This run uses the IHP SG13G2 PDK with a modified .lib file. The gates' delay, capacitance and power values were changed, so the results differ from those of the original IHP SG13G2. The other PDK files (.lef, .gds, wire RC) are unchanged.

File: src/rtl/cpu_pkg.sv
// cpu_pkg: shared constants for the multi-cycle RISC control unit.
//   - FSM state encodings (also visible on cpu_control_fsm.state_o)
//   - register-file write-source select codes
//   - ARM-style condition-code field values
//   - decoder opcode values, including the reserved invalid opcode
package cpu_pkg;

  // FSM state encodings; 5 and 6 are unused and trap to FAULT
  localparam logic [2:0] ST_FETCH   = 3'd0;
  localparam logic [2:0] ST_DECODE  = 3'd1;
  localparam logic [2:0] ST_EXECUTE = 3'd2;
  localparam logic [2:0] ST_MEM     = 3'd3;
  localparam logic [2:0] ST_WB      = 3'd4;
  localparam logic [2:0] ST_FAULT   = 3'd7;

  // Register-file write source
  localparam logic [1:0] RF_WSEL_ALU  = 2'b00;
  localparam logic [1:0] RF_WSEL_MEM  = 2'b01;
  localparam logic [1:0] RF_WSEL_LINK = 2'b10;

  // Condition field values
  localparam logic [3:0] COND_EQ = 4'b0000;
  localparam logic [3:0] COND_NE = 4'b0001;
  localparam logic [3:0] COND_CS = 4'b0010;
  localparam logic [3:0] COND_CC = 4'b0011;
  localparam logic [3:0] COND_MI = 4'b0100;
  localparam logic [3:0] COND_PL = 4'b0101;
  localparam logic [3:0] COND_VS = 4'b0110;
  localparam logic [3:0] COND_VC = 4'b0111;
  localparam logic [3:0] COND_HI = 4'b1000;
  localparam logic [3:0] COND_LS = 4'b1001;
  localparam logic [3:0] COND_GE = 4'b1010;
  localparam logic [3:0] COND_LT = 4'b1011;
  localparam logic [3:0] COND_GT = 4'b1100;
  localparam logic [3:0] COND_LE = 4'b1101;
  localparam logic [3:0] COND_AL = 4'b1110;
  localparam logic [3:0] COND_NV = 4'b1111;

  // Decoder opcodes; the control unit itself only distinguishes OP_INVALID
  localparam logic [4:0] OP_ADD     = 5'b00000;
  localparam logic [4:0] OP_SUB     = 5'b00001;
  localparam logic [4:0] OP_AND     = 5'b00010;
  localparam logic [4:0] OP_ORR     = 5'b00011;
  localparam logic [4:0] OP_CMP     = 5'b00100;
  localparam logic [4:0] OP_TST     = 5'b00101;
  localparam logic [4:0] OP_LDR     = 5'b01000;
  localparam logic [4:0] OP_STR     = 5'b01001;
  localparam logic [4:0] OP_B       = 5'b10000;
  localparam logic [4:0] OP_BL      = 5'b10001;
  localparam logic [4:0] OP_INVALID = 5'b11111;

endpackage

File: src/rtl/cpu_control_fsm_cond_check.sv
// cond_check: combinational ARM condition evaluation.
// Ports:
//   condition  in  4  condition field from the decoder
//   nzcv       in  4  current flags {N,Z,C,V}
//   pass       out 1  instruction should execute
// NV (1111) never passes.
module cond_check
  import cpu_pkg::*;
(
  input  logic [3:0] condition,
  input  logic [3:0] nzcv,
  output logic       pass
);

  logic n, z, c, v;
  assign {n, z, c, v} = nzcv;

  always_comb begin
    pass = 1'b0;
    case (condition)
      COND_EQ: pass = z;
      COND_NE: pass = !z;
      COND_CS: pass = c;
      COND_CC: pass = !c;
      COND_MI: pass = n;
      COND_PL: pass = !n;
      COND_VS: pass = v;
      COND_VC: pass = !v;
      COND_HI: pass = c && !z;
      COND_LS: pass = !c || z;
      COND_GE: pass = (n == v);
      COND_LT: pass = (n != v);
      COND_GT: pass = !z && (n == v);
      COND_LE: pass = z || (n != v);
      COND_AL: pass = 1'b1;
      default: pass = 1'b0;
    endcase
  end

endmodule

File: src/rtl/cpu_control_fsm.sv
// cpu_control_fsm: multi-cycle control unit sequencing FETCH, DECODE,
// EXECUTE, MEM and WB, driving every datapath enable/select.
// Optional feature macro: COND_EXEC_EN (conditional execution via cond_check;
// when undefined every instruction passes and flags_nzcv is ignored).
// Parameter FETCH_TIMEOUT: nonzero = max FETCH wait cycles before FAULT.
// Ports:
//   clk, rst_n                 clock, async active-low reset
//   imem_ready, dmem_ready     memory handshakes
//   condition, opcode          decoder fields (opcode 5'b11111 = invalid)
//   reg_write_en .. flags_update_en  decoder control bits
//   flags_nzcv                 current flags {N,Z,C,V}
//   imem_req, ir_we, pc_we, pc_sel, opnd_we, alu_we, flags_we,
//   dmem_req, dmem_we, dmem_byte, rf_we, rf_wsel   datapath controls
//   retire                     one-cycle pulse per completed instruction
//   fault                      sticky illegal-instruction / timeout flag
//   state_o                    current state encoding
module cpu_control_fsm
  import cpu_pkg::*;
#(
  parameter int FETCH_TIMEOUT = 0
) (
  input  logic       clk,
  input  logic       rst_n,
  input  logic       imem_ready,
  input  logic       dmem_ready,
  input  logic [3:0] condition,
  input  logic [4:0] opcode,
  input  logic       reg_write_en,
  input  logic       mem_read_en,
  input  logic       mem_write_en,
  input  logic       mem_byte_en,
  input  logic       branch_en,
  input  logic       link_en,
  input  logic       flags_update_en,
  input  logic [3:0] flags_nzcv,
  output logic       imem_req,
  output logic       ir_we,
  output logic       pc_we,
  output logic       pc_sel,
  output logic       opnd_we,
  output logic       alu_we,
  output logic       flags_we,
  output logic       dmem_req,
  output logic       dmem_we,
  output logic       dmem_byte,
  output logic       rf_we,
  output logic [1:0] rf_wsel,
  output logic       retire,
  output logic       fault,
  output logic [2:0] state_o
);

  localparam int CNT_W = (FETCH_TIMEOUT > 0) ? $clog2(FETCH_TIMEOUT + 1) : 1;
  localparam logic [CNT_W-1:0] TIMEOUT_LIMIT = CNT_W'(FETCH_TIMEOUT);

  logic [2:0]       state_q, state_d;
  logic             fault_q, fault_d;
  logic [CNT_W-1:0] tmo_q, tmo_d;
  logic             cond_pass;

`ifdef COND_EXEC_EN
  cond_check u_cond_check (
    .condition (condition),
    .nzcv      (flags_nzcv),
    .pass      (cond_pass)
  );
`else
  logic unused_cond;
  assign unused_cond = ^{condition, flags_nzcv};
  assign cond_pass   = 1'b1;
`endif

  // Next-state and output decode. The timeout counter defaults to zero so it
  // only accumulates across consecutive FETCH wait cycles and is clear on
  // every FETCH entry. Undefined encodings trap to FAULT.
  always_comb begin
    state_d   = state_q;
    tmo_d     = '0;
    imem_req  = 1'b0;
    ir_we     = 1'b0;
    pc_we     = 1'b0;
    pc_sel    = 1'b0;
    opnd_we   = 1'b0;
    alu_we    = 1'b0;
    flags_we  = 1'b0;
    dmem_req  = 1'b0;
    dmem_we   = 1'b0;
    dmem_byte = 1'b0;
    rf_we     = 1'b0;
    rf_wsel   = RF_WSEL_ALU;
    retire    = 1'b0;

    case (state_q)
      ST_FETCH: begin
        imem_req = 1'b1;
        if (imem_ready) begin
          ir_we   = 1'b1;
          pc_we   = 1'b1;
          state_d = ST_DECODE;
        end else if (FETCH_TIMEOUT != 0) begin
          if ((tmo_q + CNT_W'(1)) == TIMEOUT_LIMIT) state_d = ST_FAULT;
          else                                      tmo_d   = tmo_q + CNT_W'(1);
        end
      end

      ST_DECODE: begin
        opnd_we = 1'b1;
        if (opcode == OP_INVALID) begin
          state_d = ST_FAULT;
        end else if (!cond_pass) begin
          retire  = 1'b1;
          state_d = ST_FETCH;
        end else begin
          state_d = ST_EXECUTE;
        end
      end

      ST_EXECUTE: begin
        alu_we   = 1'b1;
        flags_we = flags_update_en;
        if (branch_en) begin
          pc_we   = 1'b1;
          pc_sel  = 1'b1;
          rf_we   = link_en;
          rf_wsel = link_en ? RF_WSEL_LINK : RF_WSEL_ALU;
          retire  = 1'b1;
          state_d = ST_FETCH;
        end else if (mem_read_en || mem_write_en) begin
          state_d = ST_MEM;
        end else if (reg_write_en) begin
          state_d = ST_WB;
        end else begin
          retire  = 1'b1;
          state_d = ST_FETCH;
        end
      end

      ST_MEM: begin
        dmem_req  = 1'b1;
        dmem_we   = mem_write_en;
        dmem_byte = mem_byte_en;
        if (dmem_ready) begin
          if (mem_read_en) begin
            state_d = ST_WB;
          end else begin
            retire  = 1'b1;
            state_d = ST_FETCH;
          end
        end
      end

      ST_WB: begin
        rf_we   = 1'b1;
        rf_wsel = mem_read_en ? RF_WSEL_MEM : RF_WSEL_ALU;
        retire  = 1'b1;
        state_d = ST_FETCH;
      end

      ST_FAULT: state_d = ST_FAULT;

      default: state_d = ST_FAULT;
    endcase
  end

  // fault is set together with the FAULT state so both are visible on the
  // same cycle, and only reset can clear it.
  always_comb begin
    fault_d = fault_q || (state_d == ST_FAULT);
  end

  always_ff @(posedge clk or negedge rst_n) begin
    if (!rst_n) begin
      state_q <= ST_FETCH;
      fault_q <= 1'b0;
      tmo_q   <= '0;
    end else begin
      state_q <= state_d;
      fault_q <= fault_d;
      tmo_q   <= tmo_d;
    end
  end

  assign fault   = fault_q;
  assign state_o = state_q;

endmodule

File: config.mk
export PLATFORM = ihp-sg13g2
export DESIGN_NAME = cpu_control_fsm
export DESIGN_NICKNAME = d
export VERILOG_FILES = /design/src/rtl/cpu_pkg.sv /design/src/rtl/cpu_control_fsm_cond_check.sv /design/src/rtl/cpu_control_fsm.sv
export SDC_FILE = /design/constraint.sdc
export NUM_CORES = 1
export LEC_CHECK = 0
export BUFFER_PORTS_ARGS = -buffer_cell sg13g2_buf_2
export CAP_MARGIN = 10
export CORE_AREA = 18 18 81 84
export DETAILED_ROUTE_END_ITERATION = 12
export DIE_AREA = 0 0 99 102
export LIB_FILES = /design/modified/sg13g2_stdcell_typ_1p20V_25C.lib
export SYNTH_ARGS = -nofsm -noshare
export SYNTH_HDL_FRONTEND = slang
export SYNTH_SLANG_ARGS = --single-unit
export TNS_END_PERCENT = 100
File: constraint.sdc
create_clock -name clk -period 0.9 [get_ports clk]
set_input_delay 0.135 -clock clk [delete_from_list [all_inputs] [get_ports clk]]
set_output_delay 0.135 -clock clk [all_outputs]
set_load 0.02 [all_outputs]
File: ihp-sg13g2_excerpts/config.mk
# From ihp-sg13g2/config.mk (excerpt)
# The design's config.mk overrides what is set with ?=.
export DONT_USE_CELLS += \
sg13g2_lgcp_1 \
sg13g2_sighold \
sg13g2_slgcp_1 \
sg13g2_dfrbp_2
export CORE_MARGIN ?= 17.5
export PLACE_DENSITY ?= 0.65
export MIN_ROUTING_LAYER    ?= Metal2
export MAX_ROUTING_LAYER    ?= Metal5
File: ihp-sg13g2_excerpts/tech.lef
# From ihp-sg13g2/lef/sg13g2_tech.lef (excerpt)
LAYER Metal2
  TYPE ROUTING ;
  DIRECTION VERTICAL ;
  PITCH 0.48 ;
  WIDTH 0.20 ;
END Metal2
LAYER Metal3
  TYPE ROUTING ;
  DIRECTION HORIZONTAL ;
  PITCH 0.42 ;
  WIDTH 0.20 ;
END Metal3
LAYER Metal4
  TYPE ROUTING ;
  DIRECTION VERTICAL ;
  PITCH 0.48 ;
  WIDTH 0.20 ;
END Metal4
LAYER Metal5
  TYPE ROUTING ;
  DIRECTION HORIZONTAL ;
  PITCH 0.42 ;
  WIDTH 0.20 ;
END Metal5
# From ihp-sg13g2/lef/sg13g2_stdcell.lef (excerpt)
SITE CoreSite
  CLASS CORE ;
  SIZE 0.48 BY 3.78 ;
END CoreSite
File: ihp-sg13g2_excerpts/setRC.tcl
# From ihp-sg13g2/setRC.tcl (excerpt)
# kohm/um and pF/um, for estimates until the routed wires are extracted.
set_layer_rc -layer Metal2 -resistance 2.53519E-03 -capacitance 1.69121E-04
set_layer_rc -layer Metal3 -resistance 1.54329E-03 -capacitance 1.82832E-04
set_layer_rc -layer Metal4 -resistance 6.31424E-04 -capacitance 1.66454E-04
set_layer_rc -layer Metal5 -resistance 6.84051E-04 -capacitance 8.57431E-05
set_wire_rc -signal -resistance 2.07259E-03 -capacitance 1.73072E-04
set_wire_rc -clock -resistance 2.48603E-03 -capacitance 1.44812E-04
File: ihp-sg13g2_excerpts/modified/cells.lib
/* modified .lib: these are not the original PDK's values */
/* An excerpt, not the whole library; the values are the modified ones that the flow read. Cells:
   for some kinds of gate, the type with the most total area after synthesis of the first run. Some
   cells of the worst setup path after synthesis of the first run are included. Some of that path's
   arcs have their delay table, with only the index points near the path's slews and loads. The
   other tables are samples, cut to their first index points. Other cells, attributes and tables are
   omitted. */
/* /design/modified/sg13g2_stdcell_typ_1p20V_25C.lib (modified) */
library (sg13g2_stdcell_typ_1p20V_25C) {
  delay_model : table_lookup;
  capacitive_load_unit (1,pf);
  leakage_power_unit : "1pW";
  time_unit : "1ns";
  voltage_unit : "1V";
  input_threshold_pct_fall : 50;
  input_threshold_pct_rise : 50;
  nom_voltage : 1.2;
  output_threshold_pct_fall : 50;
  output_threshold_pct_rise : 50;
  slew_lower_threshold_pct_fall : 20;
  slew_lower_threshold_pct_rise : 20;
  slew_upper_threshold_pct_fall : 80;
  slew_upper_threshold_pct_rise : 80;
  power_lut_template (POWER_7x7ds1) {
    variable_1 : input_transition_time;
    variable_2 : total_output_net_capacitance;
  }
  lu_table_template (TIMING_DELAY_7x7ds1) {
    variable_1 : input_net_transition;
    variable_2 : total_output_net_capacitance;
  }
  power_lut_template (passive_POWER_7x1ds1) {
    variable_1 : input_transition_time;
  }
  cell (sg13g2_a21oi_1) {
    area : 9.072;
    cell_leakage_power : 131.649;
    pin (Y) {
      direction : "output";
      function : "!((A1*A2)+B1)";
      timing () {
        related_pin : "A1";
        timing_sense : negative_unate;
        timing_type : combinational;
        cell_rise (TIMING_DELAY_7x7ds1) {
          index_1 ("0.0186, 0.0966, 0.174");
          index_2 ("0.001, 0.0234, 0.039");
          values ( \
            "0.0239242, 0.0911385, 0.137055", \
            "0.0370504, 0.107693, 0.153826", \
            "0.0442357, 0.121611, 0.168331" \
          );
        }
      }
    }
    pin (A1) {
      direction : "input";
      capacitance : 0.002381;
      rise_capacitance : 0.00235888;
      fall_capacitance : 0.00240312;
    }
    pin (A2) {
      direction : "input";
      capacitance : 0.0024091;
      rise_capacitance : 0.0024457;
      fall_capacitance : 0.0023725;
    }
    pin (B1) {
      direction : "input";
      capacitance : 0.00227385;
      rise_capacitance : 0.00232955;
      fall_capacitance : 0.00221815;
    }
  }
  cell (sg13g2_and2_1) {
    area : 9.072;
    cell_leakage_power : 195.406;
    pin (X) {
      direction : "output";
      function : "(A*B)";
      internal_power () {
        related_pin : "B";
        rise_power (POWER_7x7ds1) {
          index_1 ("0.0186, 0.0966, 0.174");
          index_2 ("0.001, 0.0234, 0.039");
          values ( \
            "0.0140649, 0.0147893, 0.0147936", \
            "0.0136212, 0.0142697, 0.014443", \
            "0.0135403, 0.0140809, 0.0141435" \
          );
        }
      }
    }
    pin (A) {
      direction : "input";
      capacitance : 0.00195777;
      rise_capacitance : 0.00195916;
      fall_capacitance : 0.00195637;
    }
    pin (B) {
      direction : "input";
      capacitance : 0.00195281;
      rise_capacitance : 0.00199391;
      fall_capacitance : 0.00191171;
    }
  }
  cell (sg13g2_and3_1) {
    area : 12.7008;
    pin (X) {
      direction : "output";
      function : "(A*B*C)";
      timing () {
        related_pin : "C";
        timing_sense : positive_unate;
        timing_type : combinational;
        cell_rise (TIMING_DELAY_7x7ds1) {
          index_1 ("0.0186, 0.0966, 0.174, 0.3294");
          index_2 ("0.001, 0.0234");
          values ( \
            "0.096788, 0.167625", \
            "0.12408, 0.19553", \
            "0.143612, 0.216433", \
            "0.173411, 0.249041" \
          );
        }
      }
    }
    pin (A) {
      direction : "input";
      capacitance : 0.0019525;
      rise_capacitance : 0.00194702;
      fall_capacitance : 0.00195798;
    }
    pin (B) {
      direction : "input";
      capacitance : 0.0019361;
      rise_capacitance : 0.00196853;
      fall_capacitance : 0.00190366;
    }
    pin (C) {
      direction : "input";
      capacitance : 0.00194231;
      rise_capacitance : 0.00198399;
      fall_capacitance : 0.00190063;
    }
  }
  cell (sg13g2_buf_16) {
    area : 45.36;
    cell_leakage_power : 2091.94;
    pin (X) {
      direction : "output";
      function : "A";
      timing () {
        related_pin : "A";
        timing_sense : positive_unate;
        timing_type : combinational;
        cell_rise (TIMING_DELAY_7x7ds1) {
          index_1 ("0.0966, 0.174");
          index_2 ("0.001, 0.3744, 0.624");
          values ( \
            "0.0599104, 0.108017, 0.136156", \
            "0.0755366, 0.124933, 0.152948" \
          );
        }
      }
    }
    pin (A) {
      direction : "input";
      capacitance : 0.0126169;
      rise_capacitance : 0.0128285;
      fall_capacitance : 0.0124054;
    }
  }
  cell (sg13g2_dfrbpq_1) {
    area : 48.9888;
    cell_leakage_power : 622.83;
    pin (Q) {
      direction : "output";
      function : "IQ";
      timing () {
        related_pin : "CLK";
        timing_sense : non_unate;
        timing_type : rising_edge;
        cell_rise (TIMING_DELAY_7x7ds1) {
          index_1 ("0.0186, 0.0966");
          index_2 ("0.0234, 0.039");
          values ( \
            "0.208263, 0.24898", \
            "0.24412, 0.284946" \
          );
        }
      }
    }
    pin (CLK) {
      direction : "input";
      capacitance : 0.00252041;
      rise_capacitance : 0.00270211;
      fall_capacitance : 0.00230842;
      internal_power () {
        rise_power (passive_POWER_7x1ds1) {
          index_1 ("0.0186, 0.0966, 0.174");
          values ( \
            "0.0121515, 0.0117266, 0.0117556" \
          );
        }
      }
    }
    pin (D) {
      direction : "input";
      capacitance : 0.00129185;
      rise_capacitance : 0.00128267;
      fall_capacitance : 0.00130105;
    }
    pin (RESET_B) {
      direction : "input";
      capacitance : 0.00462886;
      rise_capacitance : 0.0046379;
      fall_capacitance : 0.00462133;
    }
    ff (IQ,IQN) {
      clear : "RESET_B'";
      clocked_on : "CLK";
      next_state : "D";
    }
  }
  cell (sg13g2_inv_1) {
    area : 5.4432;
    cell_leakage_power : 76.2339;
    pin (Y) {
      direction : "output";
      function : "!(A)";
    }
    pin (A) {
      direction : "input";
      capacitance : 0.00215059;
      rise_capacitance : 0.0021894;
      fall_capacitance : 0.00211178;
    }
  }
  cell (sg13g2_inv_8) {
    area : 18.144;
    pin (Y) {
      direction : "output";
      function : "!(A)";
      timing () {
        related_pin : "A";
        timing_sense : negative_unate;
        timing_type : combinational;
        cell_fall (TIMING_DELAY_7x7ds1) {
          index_1 ("0.0186, 0.0966");
          index_2 ("0.001, 0.1872");
          values ( \
            "0.00876541, 0.0397729", \
            "0.0170966, 0.0648373" \
          );
        }
      }
    }
    pin (A) {
      direction : "input";
      capacitance : 0.016838;
      rise_capacitance : 0.0171391;
      fall_capacitance : 0.016537;
    }
  }
  cell (sg13g2_nand4_1) {
    area : 10.8864;
    cell_leakage_power : 153.841;
    pin (Y) {
      direction : "output";
      function : "!(A*B*C*D)";
      timing () {
        related_pin : "A";
        timing_sense : negative_unate;
        timing_type : combinational;
        cell_rise (TIMING_DELAY_7x7ds1) {
          index_1 ("0.0186, 0.0966");
          index_2 ("0.001, 0.0234");
          values ( \
            "0.0237113, 0.0789546", \
            "0.045697, 0.116578" \
          );
        }
      }
    }
    pin (A) {
      direction : "input";
      capacitance : 0.00218198;
      rise_capacitance : 0.00220588;
      fall_capacitance : 0.00215808;
    }
    pin (B) {
      direction : "input";
      capacitance : 0.00228786;
      rise_capacitance : 0.0023613;
      fall_capacitance : 0.0022144;
    }
    pin (C) {
      direction : "input";
      capacitance : 0.00230209;
      rise_capacitance : 0.0023852;
      fall_capacitance : 0.00221899;
    }
    pin (D) {
      direction : "input";
      capacitance : 0.0022795;
      rise_capacitance : 0.00237217;
      fall_capacitance : 0.00218684;
    }
  }
  cell (sg13g2_nor2_1) {
    area : 7.2576;
    cell_leakage_power : 118.581;
    pin (Y) {
      direction : "output";
      function : "!(A+B)";
    }
    pin (A) {
      direction : "input";
      capacitance : 0.00270621;
      rise_capacitance : 0.00268084;
      fall_capacitance : 0.00273157;
    }
    pin (B) {
      direction : "input";
      capacitance : 0.00259796;
      rise_capacitance : 0.00266357;
      fall_capacitance : 0.00253235;
    }
  }
  cell (sg13g2_nor3_2) {
    area : 16.3296;
    pin (Y) {
      direction : "output";
      function : "!(A+B+C)";
      timing () {
        related_pin : "C";
        timing_sense : negative_unate;
        timing_type : combinational;
        cell_rise (TIMING_DELAY_7x7ds1) {
          index_1 ("0.0186, 0.0966");
          index_2 ("0.001, 0.0468, 0.078");
          values ( \
            "0.0236119, 0.129298, 0.199287", \
            "0.035459, 0.144248, 0.214602" \
          );
        }
      }
    }
    pin (A) {
      direction : "input";
      capacitance : 0.00512612;
      rise_capacitance : 0.00506758;
      fall_capacitance : 0.00518467;
    }
    pin (B) {
      direction : "input";
      capacitance : 0.0051191;
      rise_capacitance : 0.00511763;
      fall_capacitance : 0.00512056;
    }
    pin (C) {
      direction : "input";
      capacitance : 0.00495895;
      rise_capacitance : 0.0051114;
      fall_capacitance : 0.00480648;
    }
  }
  cell (sg13g2_o21ai_1) {
    area : 9.072;
    cell_leakage_power : 168.431;
    pin (Y) {
      direction : "output";
      function : "!((A1+A2)*B1)";
      timing () {
        related_pin : "A1";
        timing_sense : negative_unate;
        timing_type : combinational;
        cell_rise (TIMING_DELAY_7x7ds1) {
          index_1 ("0.0186, 0.0966, 0.174");
          index_2 ("0.001, 0.0234, 0.039");
          values ( \
            "0.0487943, 0.163248, 0.241618", \
            "0.0696043, 0.186903, 0.265481", \
            "0.0831353, 0.207148, 0.286013" \
          );
        }
      }
      internal_power () {
        related_pin : "B1";
        rise_power (POWER_7x7ds1) {
          index_1 ("0.0186, 0.0966, 0.174");
          index_2 ("0.001, 0.0234, 0.039");
          values ( \
            "0.00170888, 0.00222709, 0.0022194", \
            "0.00155412, 0.00198893, 0.00202825", \
            "0.00170374, 0.00184296, 0.00198055" \
          );
        }
      }
    }
    pin (A1) {
      direction : "input";
      capacitance : 0.00310183;
      rise_capacitance : 0.00318705;
      fall_capacitance : 0.00301661;
    }
    pin (A2) {
      direction : "input";
      capacitance : 0.00307335;
      rise_capacitance : 0.00324534;
      fall_capacitance : 0.00290137;
    }
    pin (B1) {
      direction : "input";
      capacitance : 0.00295286;
      rise_capacitance : 0.00303565;
      fall_capacitance : 0.00287007;
    }
  }
  cell (sg13g2_or2_2) {
    area : 10.8864;
    cell_leakage_power : 132.814;
    pin (X) {
      direction : "output";
      function : "(A+B)";
      timing () {
        related_pin : "A";
        timing_sense : positive_unate;
        timing_type : combinational;
        cell_rise (TIMING_DELAY_7x7ds1) {
          index_1 ("0.0186, 0.0966");
          index_2 ("0.001, 0.0468");
          values ( \
            "0.0366176, 0.0760029", \
            "0.0594671, 0.099275" \
          );
        }
      }
    }
    pin (A) {
      direction : "input";
      capacitance : 0.00238241;
      rise_capacitance : 0.00237104;
      fall_capacitance : 0.00239379;
    }
    pin (B) {
      direction : "input";
      capacitance : 0.00221512;
      rise_capacitance : 0.00226595;
      fall_capacitance : 0.00216428;
    }
  }
}
# results with the modified .lib
[After elaboration in Yosys (flattened, before gate mapping)]
Cells that the tools add are included.
Word-level totals
  flip-flop bits (word level): 4
  logic and storage cells: 43
  output and inout port bits: 18
Cells by class
  multiplexer cells: 32
  reduce and logical (&&, ||, !) cells: 3
  equality and inequality tests: 6
Operator list (number)
  2-to-1 mux 3 bit: 7
  2-to-1 mux 1 bit: 18
  one-hot mux 3 bit (5 select lines): 1
  == test 3 x 2 -> 1 bit, second input constant: 2
  == test 3 bit, second input constant: 2
  == test 5 bit, second input constant: 1
  2-to-1 mux 2 bit: 2
  one-hot mux 1 bit (2 select lines): 2
  one-hot mux 2 bit (2 select lines): 1
  == test 3 x 1 -> 1 bit, second input constant: 1
  logical NOT 3 bit: 1
  one-hot mux 1 bit (3 select lines): 1
  logical OR 1 bit: 2

[Depth between registers and ports, before layout]
Gate-level depths: netlist of the first run.
  depth after elaboration: 6
  mapped depth: 5

[Worst setup path before layout of the first run]
OpenSTA, ideal clock, no wires.
  kind: flip-flop to output port
  from: register state_q[1] (netlist: state_o[1])
  to: output rf_wsel[1]
  path buffers: 1
  stages on the path, launching flop included: 5
  slack: 0.175 ns
  arrival: 0.590 ns
  data required time: 0.765 ns
  cells stage by stage: dfrbpq_1 > buf_16 > inv_8 > nor3_2 > and3_1
Between the ends
  word-level cells in the longest chain between the ends: 2
  elaborated cells on any way between the ends: 3
  those cells by class: 2 x eq/ne; 1 x mux
Ends and longest elaborated chain
  from (decl): RTL line cpu_control_fsm.sv:56  | logic [2:0] state_q, state_d;
  from (signal assigned): RTL line cpu_control_fsm.sv:177  | state_q <= state_d;
  == test 3 bit or == test 3 x 2 -> 1 bit (tied branches): RTL line cpu_control_fsm.sv:93  | case (state_q)
  one-hot mux 2 bit (2 select lines) (*): RTL line cpu_control_fsm.sv:93
  to (decl): RTL line cpu_control_fsm.sv:47  | output logic [1:0] rf_wsel,
Mark *: on every way between the ends. The rest lies on a longest branch, timed or not.

[Worst setup path after layout of the first run]
Ends and elaborated chain as after synthesis.

[Cells and area after synthesis of the first run, for the excerpt's cell types]
Instances and area
  dfrbpq_1: number 4, total area 196.0 sq um
  o21ai_1: number 6, total area 54.4 sq um
  and2_1: number 5, total area 45.4 sq um
  buf_16: number 1, total area 45.4 sq um
  nor2_1: number 5, total area 36.3 sq um
  nand4_1: number 3, total area 32.7 sq um
  nor3_2: number 2, total area 32.7 sq um
  a21oi_1: number 3, total area 27.2 sq um
  and3_1: number 2, total area 25.4 sq um
  inv_1: number 4, total area 21.8 sq um
  inv_8: number 1, total area 18.1 sq um
  or2_2: number 1, total area 10.9 sq um
  types not in the excerpt (9): number 17, total area 170.5 sq um
  all cells: number 54, total area 716.6 sq um

[Slew, load and delay along the worst setup path after synthesis of the first run]
OpenSTA, ideal clock, no wires.
Launch
  kind: flip-flop to output port
  launch clock arrival: 0.0000 ns
Arcs
  dfrbpq_1: pins CLK->Q, edges rise->rise, input transition 0.0000 ns, fanout 2, output load 0.0328 pF, arc delay 0.2243 ns
  buf_16: pins A->X, edges rise->rise, input transition 0.1324 ns, fanout 9, output load 0.0388 pF, arc delay 0.0721 ns
  inv_8: pins A->Y, edges rise->fall, input transition 0.0185 ns, fanout 4, output load 0.0149 pF, arc delay 0.0111 ns
  nor3_2: pins C->Y, edges fall->rise, input transition 0.0068 ns, fanout 6, output load 0.0315 pF, arc delay 0.0919 ns
  and3_1: pins C->X, edges rise->rise, input transition 0.1180 ns, fanout 1, output load 0.0200 pF, arc delay 0.1904 ns
At the end point
  arrival: 0.5898 ns
  data required time: 0.7650 ns
  slack: 0.1752 ns

# results with the modified .lib
==> results of run 1 <==
[layer usage]
layer	up-vias	part of all wire (%)
Metal2	208	58
Metal1	256	-
Metal5	-	0
Metal3	12	40
Metal4	0	1.8
[Yosys cell counts, drive strengths merged]
library cell	n	share of area [%]
a21oi	3	3.8
a22oi	2	3.0
and2	5	6.3
and3	2	3.5
buf	3	11
dfrbpq	4	27
inv	5	5.6
nand2	3	3.0
nand2b	2	2.5
nand3	1	1.3
nand4	3	4.6
nor2	7	8.1
nor2b	4	5.1
nor3	3	5.8
o21ai	6	7.6
or2	1	1.5
[state kept, by name, summed over array words and instances, names as in the netlist]
name     count
fault        1
state_o      3
[power by group]
part	internal [W]	switching [W]	total (W)
sequential	0.000386	0.0000557	0.000442
clock	0.0000651	0.0000428	0.000108
combinational	0.000386	0.000467	0.000854
[worst max-delay path, stage by stage (launching register included)]
cell,delay [ns]
dfrbpq_1,0.25
inv_8,0.03
nor3_2,0.07
and3_1,0.13
buf_2,0.06
[worst max-delay path by stage]
stage | depth (start not counted) | startpoint | slack, ns | endpoint
2_1_floorplan | 4 | state_o[1] | 0.18 | rf_wsel[1]
3_3_place_gp | 5 | state_o[1] | 0.24 | state_o[2]
3_5_place_dp | 5 | state_o[1] | 0.22 | state_o[2]
4_1_cts | 4 | state_o[1] | 0.14 | rf_wsel[1]
5_1_grt | 4 | state_o[2] | 0.09 | dmem_we
6_report | 4 | state_o[1] | 0.15 | rf_wsel[1]
[stage by stage]
step                total power, W  utilization [%]
floorplan                  0.00111                -
global placement           0.00129             23.9
detailed placement         0.00131             23.9
CTS                        0.00142             24.6
global route               0.00151             24.6
finish                     0.00140             24.6
[cell families after synthesis]
logic type | after synthesis | share of synthesized area [%]
compound gates | 11 | 14.4
buf+inv | 8 | 16.5
flops | 4 | 27.3
simple gates | 31 | 41.8
[area by class of cell]
cell class	count	area share [%]
sequential	4	19.9
inverter	5	4.04
timing repair buffer	36	32.5
multi-input combinational	42	40.8
clock buffer	3	2.76
==> key figures, run 1 <==
GRT
  – Total GRT Usage: 3.06%
  – GR peak layer: Metal2
  – First-pass GRT wire length: 3.26 mm
  – GRT Metal3 Usage: 4.12%
  – Global Route Metal2 Usage: 8.56%
  – Grt ovf: 0
  – Largest net degree at the start of global routing: 8
  – Metal4 Track Usage GR: 0%
  – Initial antenna violation count: 0
  – Vias in the first global route: 515

Cells and area
  – Commonest cells after routing, fill and taps aside: 36 x buf_2, 6 x o21ai_1, 5 x nor2_1, 5 x and2_1
  – FILL cells: 300
  – Multi-input logic area: 403 um^2
  – FF+latch area: 196 um^2
  – # diodes: 0
  – Area grow syn2layout: 37.7%
  – Nets: 116
  – Commonest non-fill, non-tap cell in the layout: buf_2
  – Final std cells w/o fill: 90
  – Final instance area: 987 um^2
  – Share of cells above drive strength 1: 46.7%

Timing
  – Fin Clk Skew: 0.00214 ns
  – Final Critical Period: 0.750 ns
  – Setup TNS: 0 ns
  – RSZ-0062 raised after global routing: false
  – Max-fanout violation count: 0
  – Fmax: 1.33 GHz
  – Min Hold Slack: 0.193 ns
  – Hold Violations, Final: 0
  – Setup ws final: 0.150 ns
  – Relative slew slack: 94.1%
  – Worst Max-Slew Pin Slew: 0.149 ns
  – Final Max Tran Viols: 0
  – Fin crit share: 83.3%
  – Final setup fails: 0

Floorplanning
  – Die width: 99 um
  – Rows: 17
  – Tap Count: 0
  – Die ar.: 10100 um^2
  – Starting Density: 17.9%
  – Die span in y: 102 um
  – Boundary Pins: 42
  – Core box area: 4010 um^2

Drt
  – Via Count: 476
  – Drt via density: 5.29
  – DRT Pass-1 Iters: 4
  – WL Metal4: 39 um
  – Antenna Nets Post-Route: 0
  – Routed wire length: 2.13 mm
  – Total DRC errors in the routed layout: 0
  – 1st-iter DRT viols: 41
  – Wire length on Metal2: 1.24 mm
  – WL Metal3: 845 um
  – WL per Instance: 23.6 um

Synth
  – Register bit count reported by yosys: 4
  – Post-Syn Instances: 54
  – Sequential element share of the synthesized area: 27.3%
  – Synth cell types: 21
  – Synthesized area per cell: 13.3 um^2
  – Synth Cell Area: 717 um^2
  – Syn nets: 78
  – Yosys synthesis warning count: 1

Setup path
  – Critical Path RT: 0.76 ns
  – Critical Path Sink Type: output pin
  – Crit-path max FO: 6
  – R2r setup slk: 0.21 ns
  – Reg-to-reg startpoint: state_o[1]
  – Depth of the worst register-to-register path: 5
  – Crit path DAT: 0.61 ns
  – Setup crit start kind: flip-flop
  – WS Path Type: flip-flop to output pin
  – Reg2reg end: state_o[2]

Placement
  – Placed insts: 87
  – Final Wtd Congestion: 0.532
  – Post-Place Worst Slack: 0.220 ns
  – Port bufs: 33
  – Placed inst area: 960 um^2
  – Post-DP HPWL: 1.86 mm

Job
  – Max-cap violation count: 0

CTS
  – CTS tree: built
  – Hold buffers post-CTS: 0
  – Clock slew at reported path FFs: 0.02 ns
  – CTS H-tree lvls: 1
  – Root buffer cell: buf_2
  – Post-cts resize count: 0
  – Setup bufs post-CTS: 0
  – Num CTS Buffers: 3
  – TritonCTS Sinks: 4
  – Worst-Skew Late Latency: 0.08 ns
  – Buffer depth of the longest clock path: 2

Outcome
  – Status: finished clean

Worst hold path
  – Hold EP: state_o[2]
  – Worst hold start: reg_write_en
  – Hold Path Class: input port to flip-flop
  – Hold Path Cell Cnt: 3

Pwr
  – Worst ir drop on vdd: 0.00476 V
  – Power density cells: 1420 nW/um^2
  – Leakage: 250 nW
(Power assumes the default switching activity.)
==> run 2, diff against run 1 <==
==> constraint.sdc (replaced) <==
create_clock -name clk -period 0.8 [get_ports clk]
set_input_delay 0.12 -clock clk [delete_from_list [all_inputs] [get_ports clk]]
set_output_delay 0.12 -clock clk [all_outputs]
set_load 0.02 [all_outputs]
# results with the modified .lib
==> run 2 against run 1 <==
First-iteration DRC count up 12%. Sequential share of layout area up 0.26 points. Flip-flop and latch count unchanged. Register-to-register slack better by 0.02 ns. Global-route usage up 0.13 points. Critical path depth unchanged. Combinational power up 11%. Clock skew down 0.00066 ns. Count of clock-buffer cells in the layout unchanged. Critical path type unchanged. Highest routed layer unchanged.
==> key figures, run 2 (synthesis gave the netlist of run 1 again) <==
Pwr
  – Switch Pwr: 0.000645 W (was 0.000566 W)
  – Int Power: 0.000956 W (was 0.000837 W)
  – Clock share of power: 7.5% (was 7.7%)
  – Leakage: 248 nW (was 250 nW)
  – Worst ir drop on vdd: 0.0117 V (was 0.00476 V)
  – Seq pwr share: 33.2% (was 31.5%)
  – Power density cells: 1610 nW/um^2 (was 1420 nW/um^2)
  – Switching Fraction: 40.3% (about the same)
  – Comb pwr share: 59.3% (was 60.8%)

Cells and area
  – Nets: 116 (unchanged)
  – # diodes: 0 (unchanged)
  – Commonest cells after routing, fill and taps aside: 37 x buf_2, 6 x o21ai_1, 5 x nor2_1, 5 x and2_1 (was 36 x buf_2, 6 x o21ai_1, 5 x nor2_1, 5 x and2_1)
  – Max reg flops: 3 (unchanged)
  – Area grow syn2layout: 38.5% (was 37.7%)
  – Commonest non-fill, non-tap cell in the layout: buf_2 (unchanged)
  – Final instance area: 992 um^2 (was 987 um^2)
  – FILL cells: 307 (was 300)
  – Share of cells above drive strength 1: 50.0% (was 46.7%)

Floorplanning
  – Tap Count: 0 (unchanged)
  – Rows: 17 (unchanged)
  – Boundary Pins: 42 (unchanged)
  – Die ar.: 10100 um^2 (unchanged)
  – Die width: 99 um (unchanged)
  – Core box area: 4010 um^2 (unchanged)
  – Starting Density: 17.9% (unchanged)
  – Die span in y: 102 um (unchanged)

Setup path
  – R2r setup slk: 0.23 ns (was 0.21 ns)
  – Setup crit start kind: flip-flop (unchanged)
  – Critical Path Sink Type: output pin (unchanged)
  – Crit path DAT: 0.61 ns (about the same)
  – Depth of the worst register-to-register path: 4 (was 5)
  – WS Path Type: flip-flop to output pin (unchanged)
  – Critical Path RT: 0.68 ns (was 0.76 ns)
  – Crit-path max FO: 7 (was 6)

Drt
  – Total DRC errors in the routed layout: 0 (unchanged)
  – DRT Pass-1 Iters: 4 (unchanged)
  – Routed wire length: 2.19 mm (was 2.13 mm)
  – Antenna Nets Post-Route: 0 (unchanged)
  – Drt via density: 5.17 (was 5.29)
  – WL per Instance: 24.3 um (was 23.6 um)
  – 1st-iter DRT viols: 46 (was 41)
  – Via Count: 465 (was 476)

GRT
  – Total GRT Usage: 3.18% (was 3.06%)
  – Grt ovf: 0 (unchanged)
  – Largest net degree at the start of global routing: 9 (was 8)
  – First-pass GRT wire length: 3.36 mm (was 3.26 mm)
  – Initial antenna violation count: 0 (unchanged)
  – Vias in the first global route: 477 (was 515)

Timing
  – Setup TNS: 0 ns (unchanged)
  – Max-fanout violation count: 0 (unchanged)
  – Final Critical Period: 0.731 ns
  – Worst Max-Slew Pin Slew: 0.112 ns (was 0.149 ns)
  – Final setup fails: 0 (unchanged)
  – Fmax: 1.37 GHz
  – Hold Violations, Final: 0 (unchanged)
  – Fin Clk Skew: 0.00149 ns (was 0.00214 ns)
  – RSZ-0062 raised after global routing: false (unchanged)
  – Final Max Tran Viols: 0 (unchanged)
  – Fin crit share: 91.4%
  – Relative slew slack: 95.5% (was 94.1%)

Placement
  – Post-DP HPWL: 1.84 mm (was 1.86 mm)
  – Port bufs: 33 (unchanged)
  – Final Wtd Congestion: 0.528 (was 0.532)
  – Placed inst area: 962 um^2 (was 960 um^2)

CTS
  – Buffer depth of the longest clock path: 2 (unchanged)
  – CTS tree: built (unchanged)
  – TritonCTS Sinks: 4 (unchanged)
  – CTS H-tree lvls: 1 (unchanged)
  – Setup bufs post-CTS: 0 (unchanged)
  – Num CTS Buffers: 3 (unchanged)
  – Hold buffers post-CTS: 0 (unchanged)
  – Worst-Skew Late Latency: 0.08 ns (about the same)
  – Clock slew at reported path FFs: 0.02 ns (about the same)
  – Root buffer cell: buf_2 (unchanged)

Worst hold path
  – Hold Path Cell Cnt: 3 (unchanged)
  – Hold Path Class: input port to flip-flop (unchanged)

Job
  – Max-cap violation count: 0 (unchanged)

Outcome
  – Status: finished clean (unchanged)
-- run 2: cell count changes in the layout (fill, tap and decap cells not counted) --
| cell | before | now |
|---|---|---|
| buf_1 | 3 | 2 |
| dfrbpq_2 | 0 | 2 |
| dfrbpq_1 | 4 | 2 |
| buf_2 | 36 | 37 |
-- run 2: path summary, 6_finish.rpt --
kind,start,to
min in group asynchronous,rst_n,state_o[1]
worst min register to register,fault,fault
worst max register to register,state_o[1],state_o[2]
worst min-delay path,reg_write_en,state_o[2]
worst max-delay path,state_o[0],rf_wsel[1]
max in group asynchronous,rst_n,state_o[2]
-- run 2: what timing repair did --
action	CTS	global route
hold endpoints to repair	0	0
endpoints found under the setup margin	0	2
resized for setup	0	2
-- run 2: worst max-delay path, stage by stage (launching register included) --
cell and delay, ns:
dfrbpq_2 0.19, buf_1 0.06, nor3_2 0.08, and3_1 0.13, buf_2 0.06
-- run 2: area by class of cell --
class / count / area, um^2 / area share, %
inverter: 5 / 39.9 / 4.02
multi-input combinational: 42 / 403 / 40.6
sequential: 4 / 200 / 20.1
timing repair buffer: 36 / 323 / 32.5
clock buffer: 3 / 27.2 / 2.74
-- run 2: layer usage --
| metal | up-vias | GRT usage, % | routed length (um) |
|---|---|---|---|
| Metal5 | - | 0 | 0 |
| Metal4 | 0 | 0 | 10 |
| Metal3 | 4 | 3.90 | 859 |
| Metal1 | 256 | - | - |
| Metal2 | 205 | 9.40 | 1320 |
-- run 2: power by group through the flow --
stage | Sequential (W) | Clock (W) | Combinational, W
finish | 0.000531 | 0.000120 | 0.000949
global route | 0.000544 | 0.000133 | 0.00104
CTS | 0.000522 | 0.000124 | 0.000962
detailed placement | 0.000522 | 0 | 0.000960
global placement | 0.000519 | 0 | 0.000947
floorplan | 0.000522 | 0 | 0.000721
-- run 2: through the flow --
| step | power (W) | cells | util [%] | hold slack (ns) | setup WS (ns) |
|---|---|---|---|---|---|
| detailed placement | 0.00148 | 87 | 24.0 | 0.249 | 0.127 |
| CTS | 0.00161 | 90 | 24.7 | 0.177 | 0.0326 |
| global route | 0.00171 | 90 | 24.8 | 0.183 | 0.0183 |
| global placement | 0.00147 | 87 | 24.0 | 0.247 | 0.143 |
| finish | 0.00160 | 90 | 24.8 | 0.179 | 0.0691 |
| floorplan | 0.00124 | 54 | - | 0.205 | 0.0902 |
==> run 3, diff against run 2 <==
==> constraint.sdc (replaced) <==
create_clock -name clk -period 0.8 [get_ports clk]
set_input_delay 0.12 -clock clk [delete_from_list [all_inputs] [get_ports clk]]
set_output_delay 0.12 -clock clk [all_outputs]
set_load 0.005 [all_outputs]
# results with the modified .lib
==> run 3 against run 2 <==
Clock skew is essentially flat. Count of clock-buffer cells in the layout is the same. Wire length shrank 3.2%. Setup slack lost 0.0041 ns. Global-route usage shrank 0.21 points. Design area shrank 0.37%. Critical path depth is the same. Cell count is the same. Via count shrank 3.0%. Flip-flop and latch count is the same. Largest cell class unchanged. Highest routed layer unchanged.
==> key figures, run 3 (synthesis gave the netlist of run 1 again) <==
GRT
  – Largest net degree at the start of global routing: 9 (unchanged)
  – Initial antenna violation count: 0 (unchanged)
  – Vias in the first global route: 469 (was 477)
  – Total GRT Usage: 2.97% (was 3.18%)
  – First-pass GRT wire length: 3.15 mm (was 3.36 mm)
  – Grt ovf: 0 (unchanged)

Timing
  – RSZ-0062 raised after global routing: false (unchanged)
  – Fmax: 1.36 GHz (was 1.37 GHz)
  – Final Critical Period: 0.735 ns (was 0.731 ns)
  – Worst Max-Slew Pin Slew: 0.176 ns (was 0.112 ns)
  – Fin Clk Skew: 0.00168 ns (was 0.00149 ns)
  – Relative slew slack: 93.0% (was 95.5%)
  – Final Max Tran Viols: 0 (unchanged)
  – Max-fanout violation count: 0 (unchanged)
  – Fin crit share: 91.9% (was 91.4%)
  – Final setup fails: 0 (unchanged)
  – Setup TNS: 0 ns (unchanged)
  – Setup ws final: 0.0650 ns (was 0.0691 ns)
  – Hold Violations, Final: 0 (unchanged)

CTS
  – Buffer depth of the longest clock path: 2 (unchanged)
  – Num CTS Buffers: 3 (unchanged)
  – Worst-Skew Late Latency: 0.08 ns (about the same)
  – CTS H-tree lvls: 1 (unchanged)
  – Setup bufs post-CTS: 0 (unchanged)
  – Post-cts resize count: 0 (unchanged)
  – Clock slew at reported path FFs: 0.02 ns (about the same)
  – CTS tree: built (unchanged)
  – Hold buffers post-CTS: 0 (unchanged)
  – Root buffer cell: buf_2 (unchanged)
  – TritonCTS Sinks: 4 (unchanged)

Pwr
  – Power density cells: 1420 nW/um^2 (was 1610 nW/um^2)
  – Seq pwr share: 36.8% (was 33.2%)
  – Switching Fraction: 32.8% (was 40.3%)
  – Comb pwr share: 54.6% (was 59.3%)
  – Leakage: 250 nW (was 248 nW)
  – Int Power: 0.000940 W (was 0.000956 W)
  – Switch Pwr: 0.000460 W (was 0.000645 W)
  – Clock share of power: 8.6% (was 7.5%)
  – Worst ir drop on vdd: 0.00334 V (was 0.0117 V)

Setup path
  – Reg-to-reg startpoint: state_o[1] (unchanged)
  – Slowest stage delay, CP: 0.26 ns (was 0.19 ns)
  – Critical path cell sequence: inv_8, nor3_2, and3_1, buf_2 (was buf_1, nor3_2, and3_1, buf_2)
  – Crit path buffers/inverters: 2 (unchanged)
  – Critical Path RT: 0.68 ns (about the same)
  – WS Path Type: flip-flop to output pin (unchanged)
  – Slowest-stage cell, CP: dfrbpq_1 (was dfrbpq_2)
  – Setup crit start kind: flip-flop (unchanged)
  – CP Launch Point: state_o[1] (was state_o[0])
  – Critical Path Sink Type: output pin (unchanged)
  – Crit path DAT: 0.61 ns (about the same)
  – Family with the most delay on the worst path: flip-flops (was simple AND/OR/NAND/NOR gates)
  – Crit-path max FO: 8 (was 7)

Cells and area
  – # diodes: 0 (unchanged)
  – Share of cells above drive strength 1: 47.8% (was 50.0%)
  – FILL cells: 298 (was 307)
  – Final std cells w/o fill: 90 (unchanged)
  – Max reg flops: 3 (unchanged)
  – Multi-input logic area: 403 um^2 (unchanged)
  – Commonest non-fill, non-tap cell in the layout: buf_2 (unchanged)
  – FF+latch area: 196 um^2 (was 200 um^2)
  – Area grow syn2layout: 38.0% (was 38.5%)
  – Nets: 116 (unchanged)
  – Commonest cells after routing, fill and taps aside: 37 x buf_2, 6 x o21ai_1, 5 x nor2_1, 5 x and2_1 (unchanged)

Placement
  – Placed insts: 87 (unchanged)
  – Post-DP HPWL: 1.83 mm (was 1.84 mm)
  – Post-Place Worst Slack: 0.151 ns (was 0.127 ns)
  – Port bufs: 33 (unchanged)
  – Final Wtd Congestion: 0.531 (was 0.528)

Drt
  – Total DRC errors in the routed layout: 0 (unchanged)
  – 1st-iter DRT viols: 30 (was 46)
  – Drt via density: 5.01 (was 5.17)
  – Antenna Nets Post-Route: 0 (unchanged)
  – Routed wire length: 2.12 mm (was 2.19 mm)
  – Via Count: 451 (was 465)
  – WL per Instance: 23.5 um (was 24.3 um)
  – DRT Pass-1 Iters: 4 (unchanged)

Floorplanning
  – Tap Count: 0 (unchanged)
  – Die ar.: 10100 um^2 (unchanged)
  – Core box area: 4010 um^2 (unchanged)
  – Rows: 17 (unchanged)
  – Die span in y: 102 um (unchanged)
  – Die width: 99 um (unchanged)
  – Starting Density: 17.9% (unchanged)
  – Boundary Pins: 42 (unchanged)

Outcome
  – Status: finished clean (unchanged)

Worst hold path
  – Worst hold start: reg_write_en (unchanged)
  – Hold Path Class: input port to flip-flop (unchanged)

Job
  – Max-cap violation count: 0 (unchanged)
run 3: cell count changes in the layout (fill, tap and decap cells not counted):
cell      before  now
dfrbpq_1       2    4
dfrbpq_2       2    0
run 3: layer usage:
metal   track usage (%)  vias up  wire length, um  part of all wire [%]
Metal3             3.83        4              825                    39
Metal4                0        0               10                  0.47
Metal5                0        -                0                     0
Metal2             8.56      191             1280                    61
Metal1                -      256                -                     -
run 3: metrics by stage:
| step | utilization (%) | power [W] | hold slack (ns) | area [um^2] |
|---|---|---|---|---|
| 6_report | 24.7 | 0.00140 | 0.176 | 989 |
| 5_1_grt | 24.7 | 0.00152 | 0.181 | 989 |
| 4_1_cts | 24.7 | 0.00142 | 0.178 | 989 |
| 2_1_floorplan | - | 0.00106 | 0.205 | 717 |
| 3_3_place_gp | 24.0 | 0.00128 | 0.247 | 962 |
| 3_5_place_dp | 24.0 | 0.00130 | 0.249 | 962 |
run 3: final cells by class:
type                            count  area share (%)
Clock buffer                        3            2.75
Inverter                            5            4.04
Timing Repair Buffer               36            32.7
Sequential cell                     4            19.8
Multi-Input combinational cell     42            40.7
run 3: worst min-delay path: cells and delay by family:
kind	cells	cell delay, ns
AOI/OAI and AO/OA	1	0.03
and+or+nand+nor	1	0.04
buffers and inverters	1	0.04
run 3: power groups by stage:
stage | logic, W | registers [W] | clock network (W)
after global routing | 0.000853 | 0.000529 | 0.000134
final | 0.000765 | 0.000515 | 0.000121
after detailed placement | 0.000778 | 0.000518 | 0
after CTS | 0.000781 | 0.000517 | 0.000124
after global placement | 0.000767 | 0.000516 | 0
after floorplan | 0.000587 | 0.000474 | 0
run 3: path summary, 6_finish.rpt:
kind                         endpoint  slack [ns]  cells past startpoint
setup / recovery           rf_wsel[1]        0.07                      4
hold / removal             state_o[2]        0.18                      3
setup reg to reg           state_o[2]        0.17                      4
hold reg to reg                 fault        0.25                      1
max in group asynchronous  state_o[2]        0.59                      1
min in group asynchronous  state_o[0]        0.19                      1
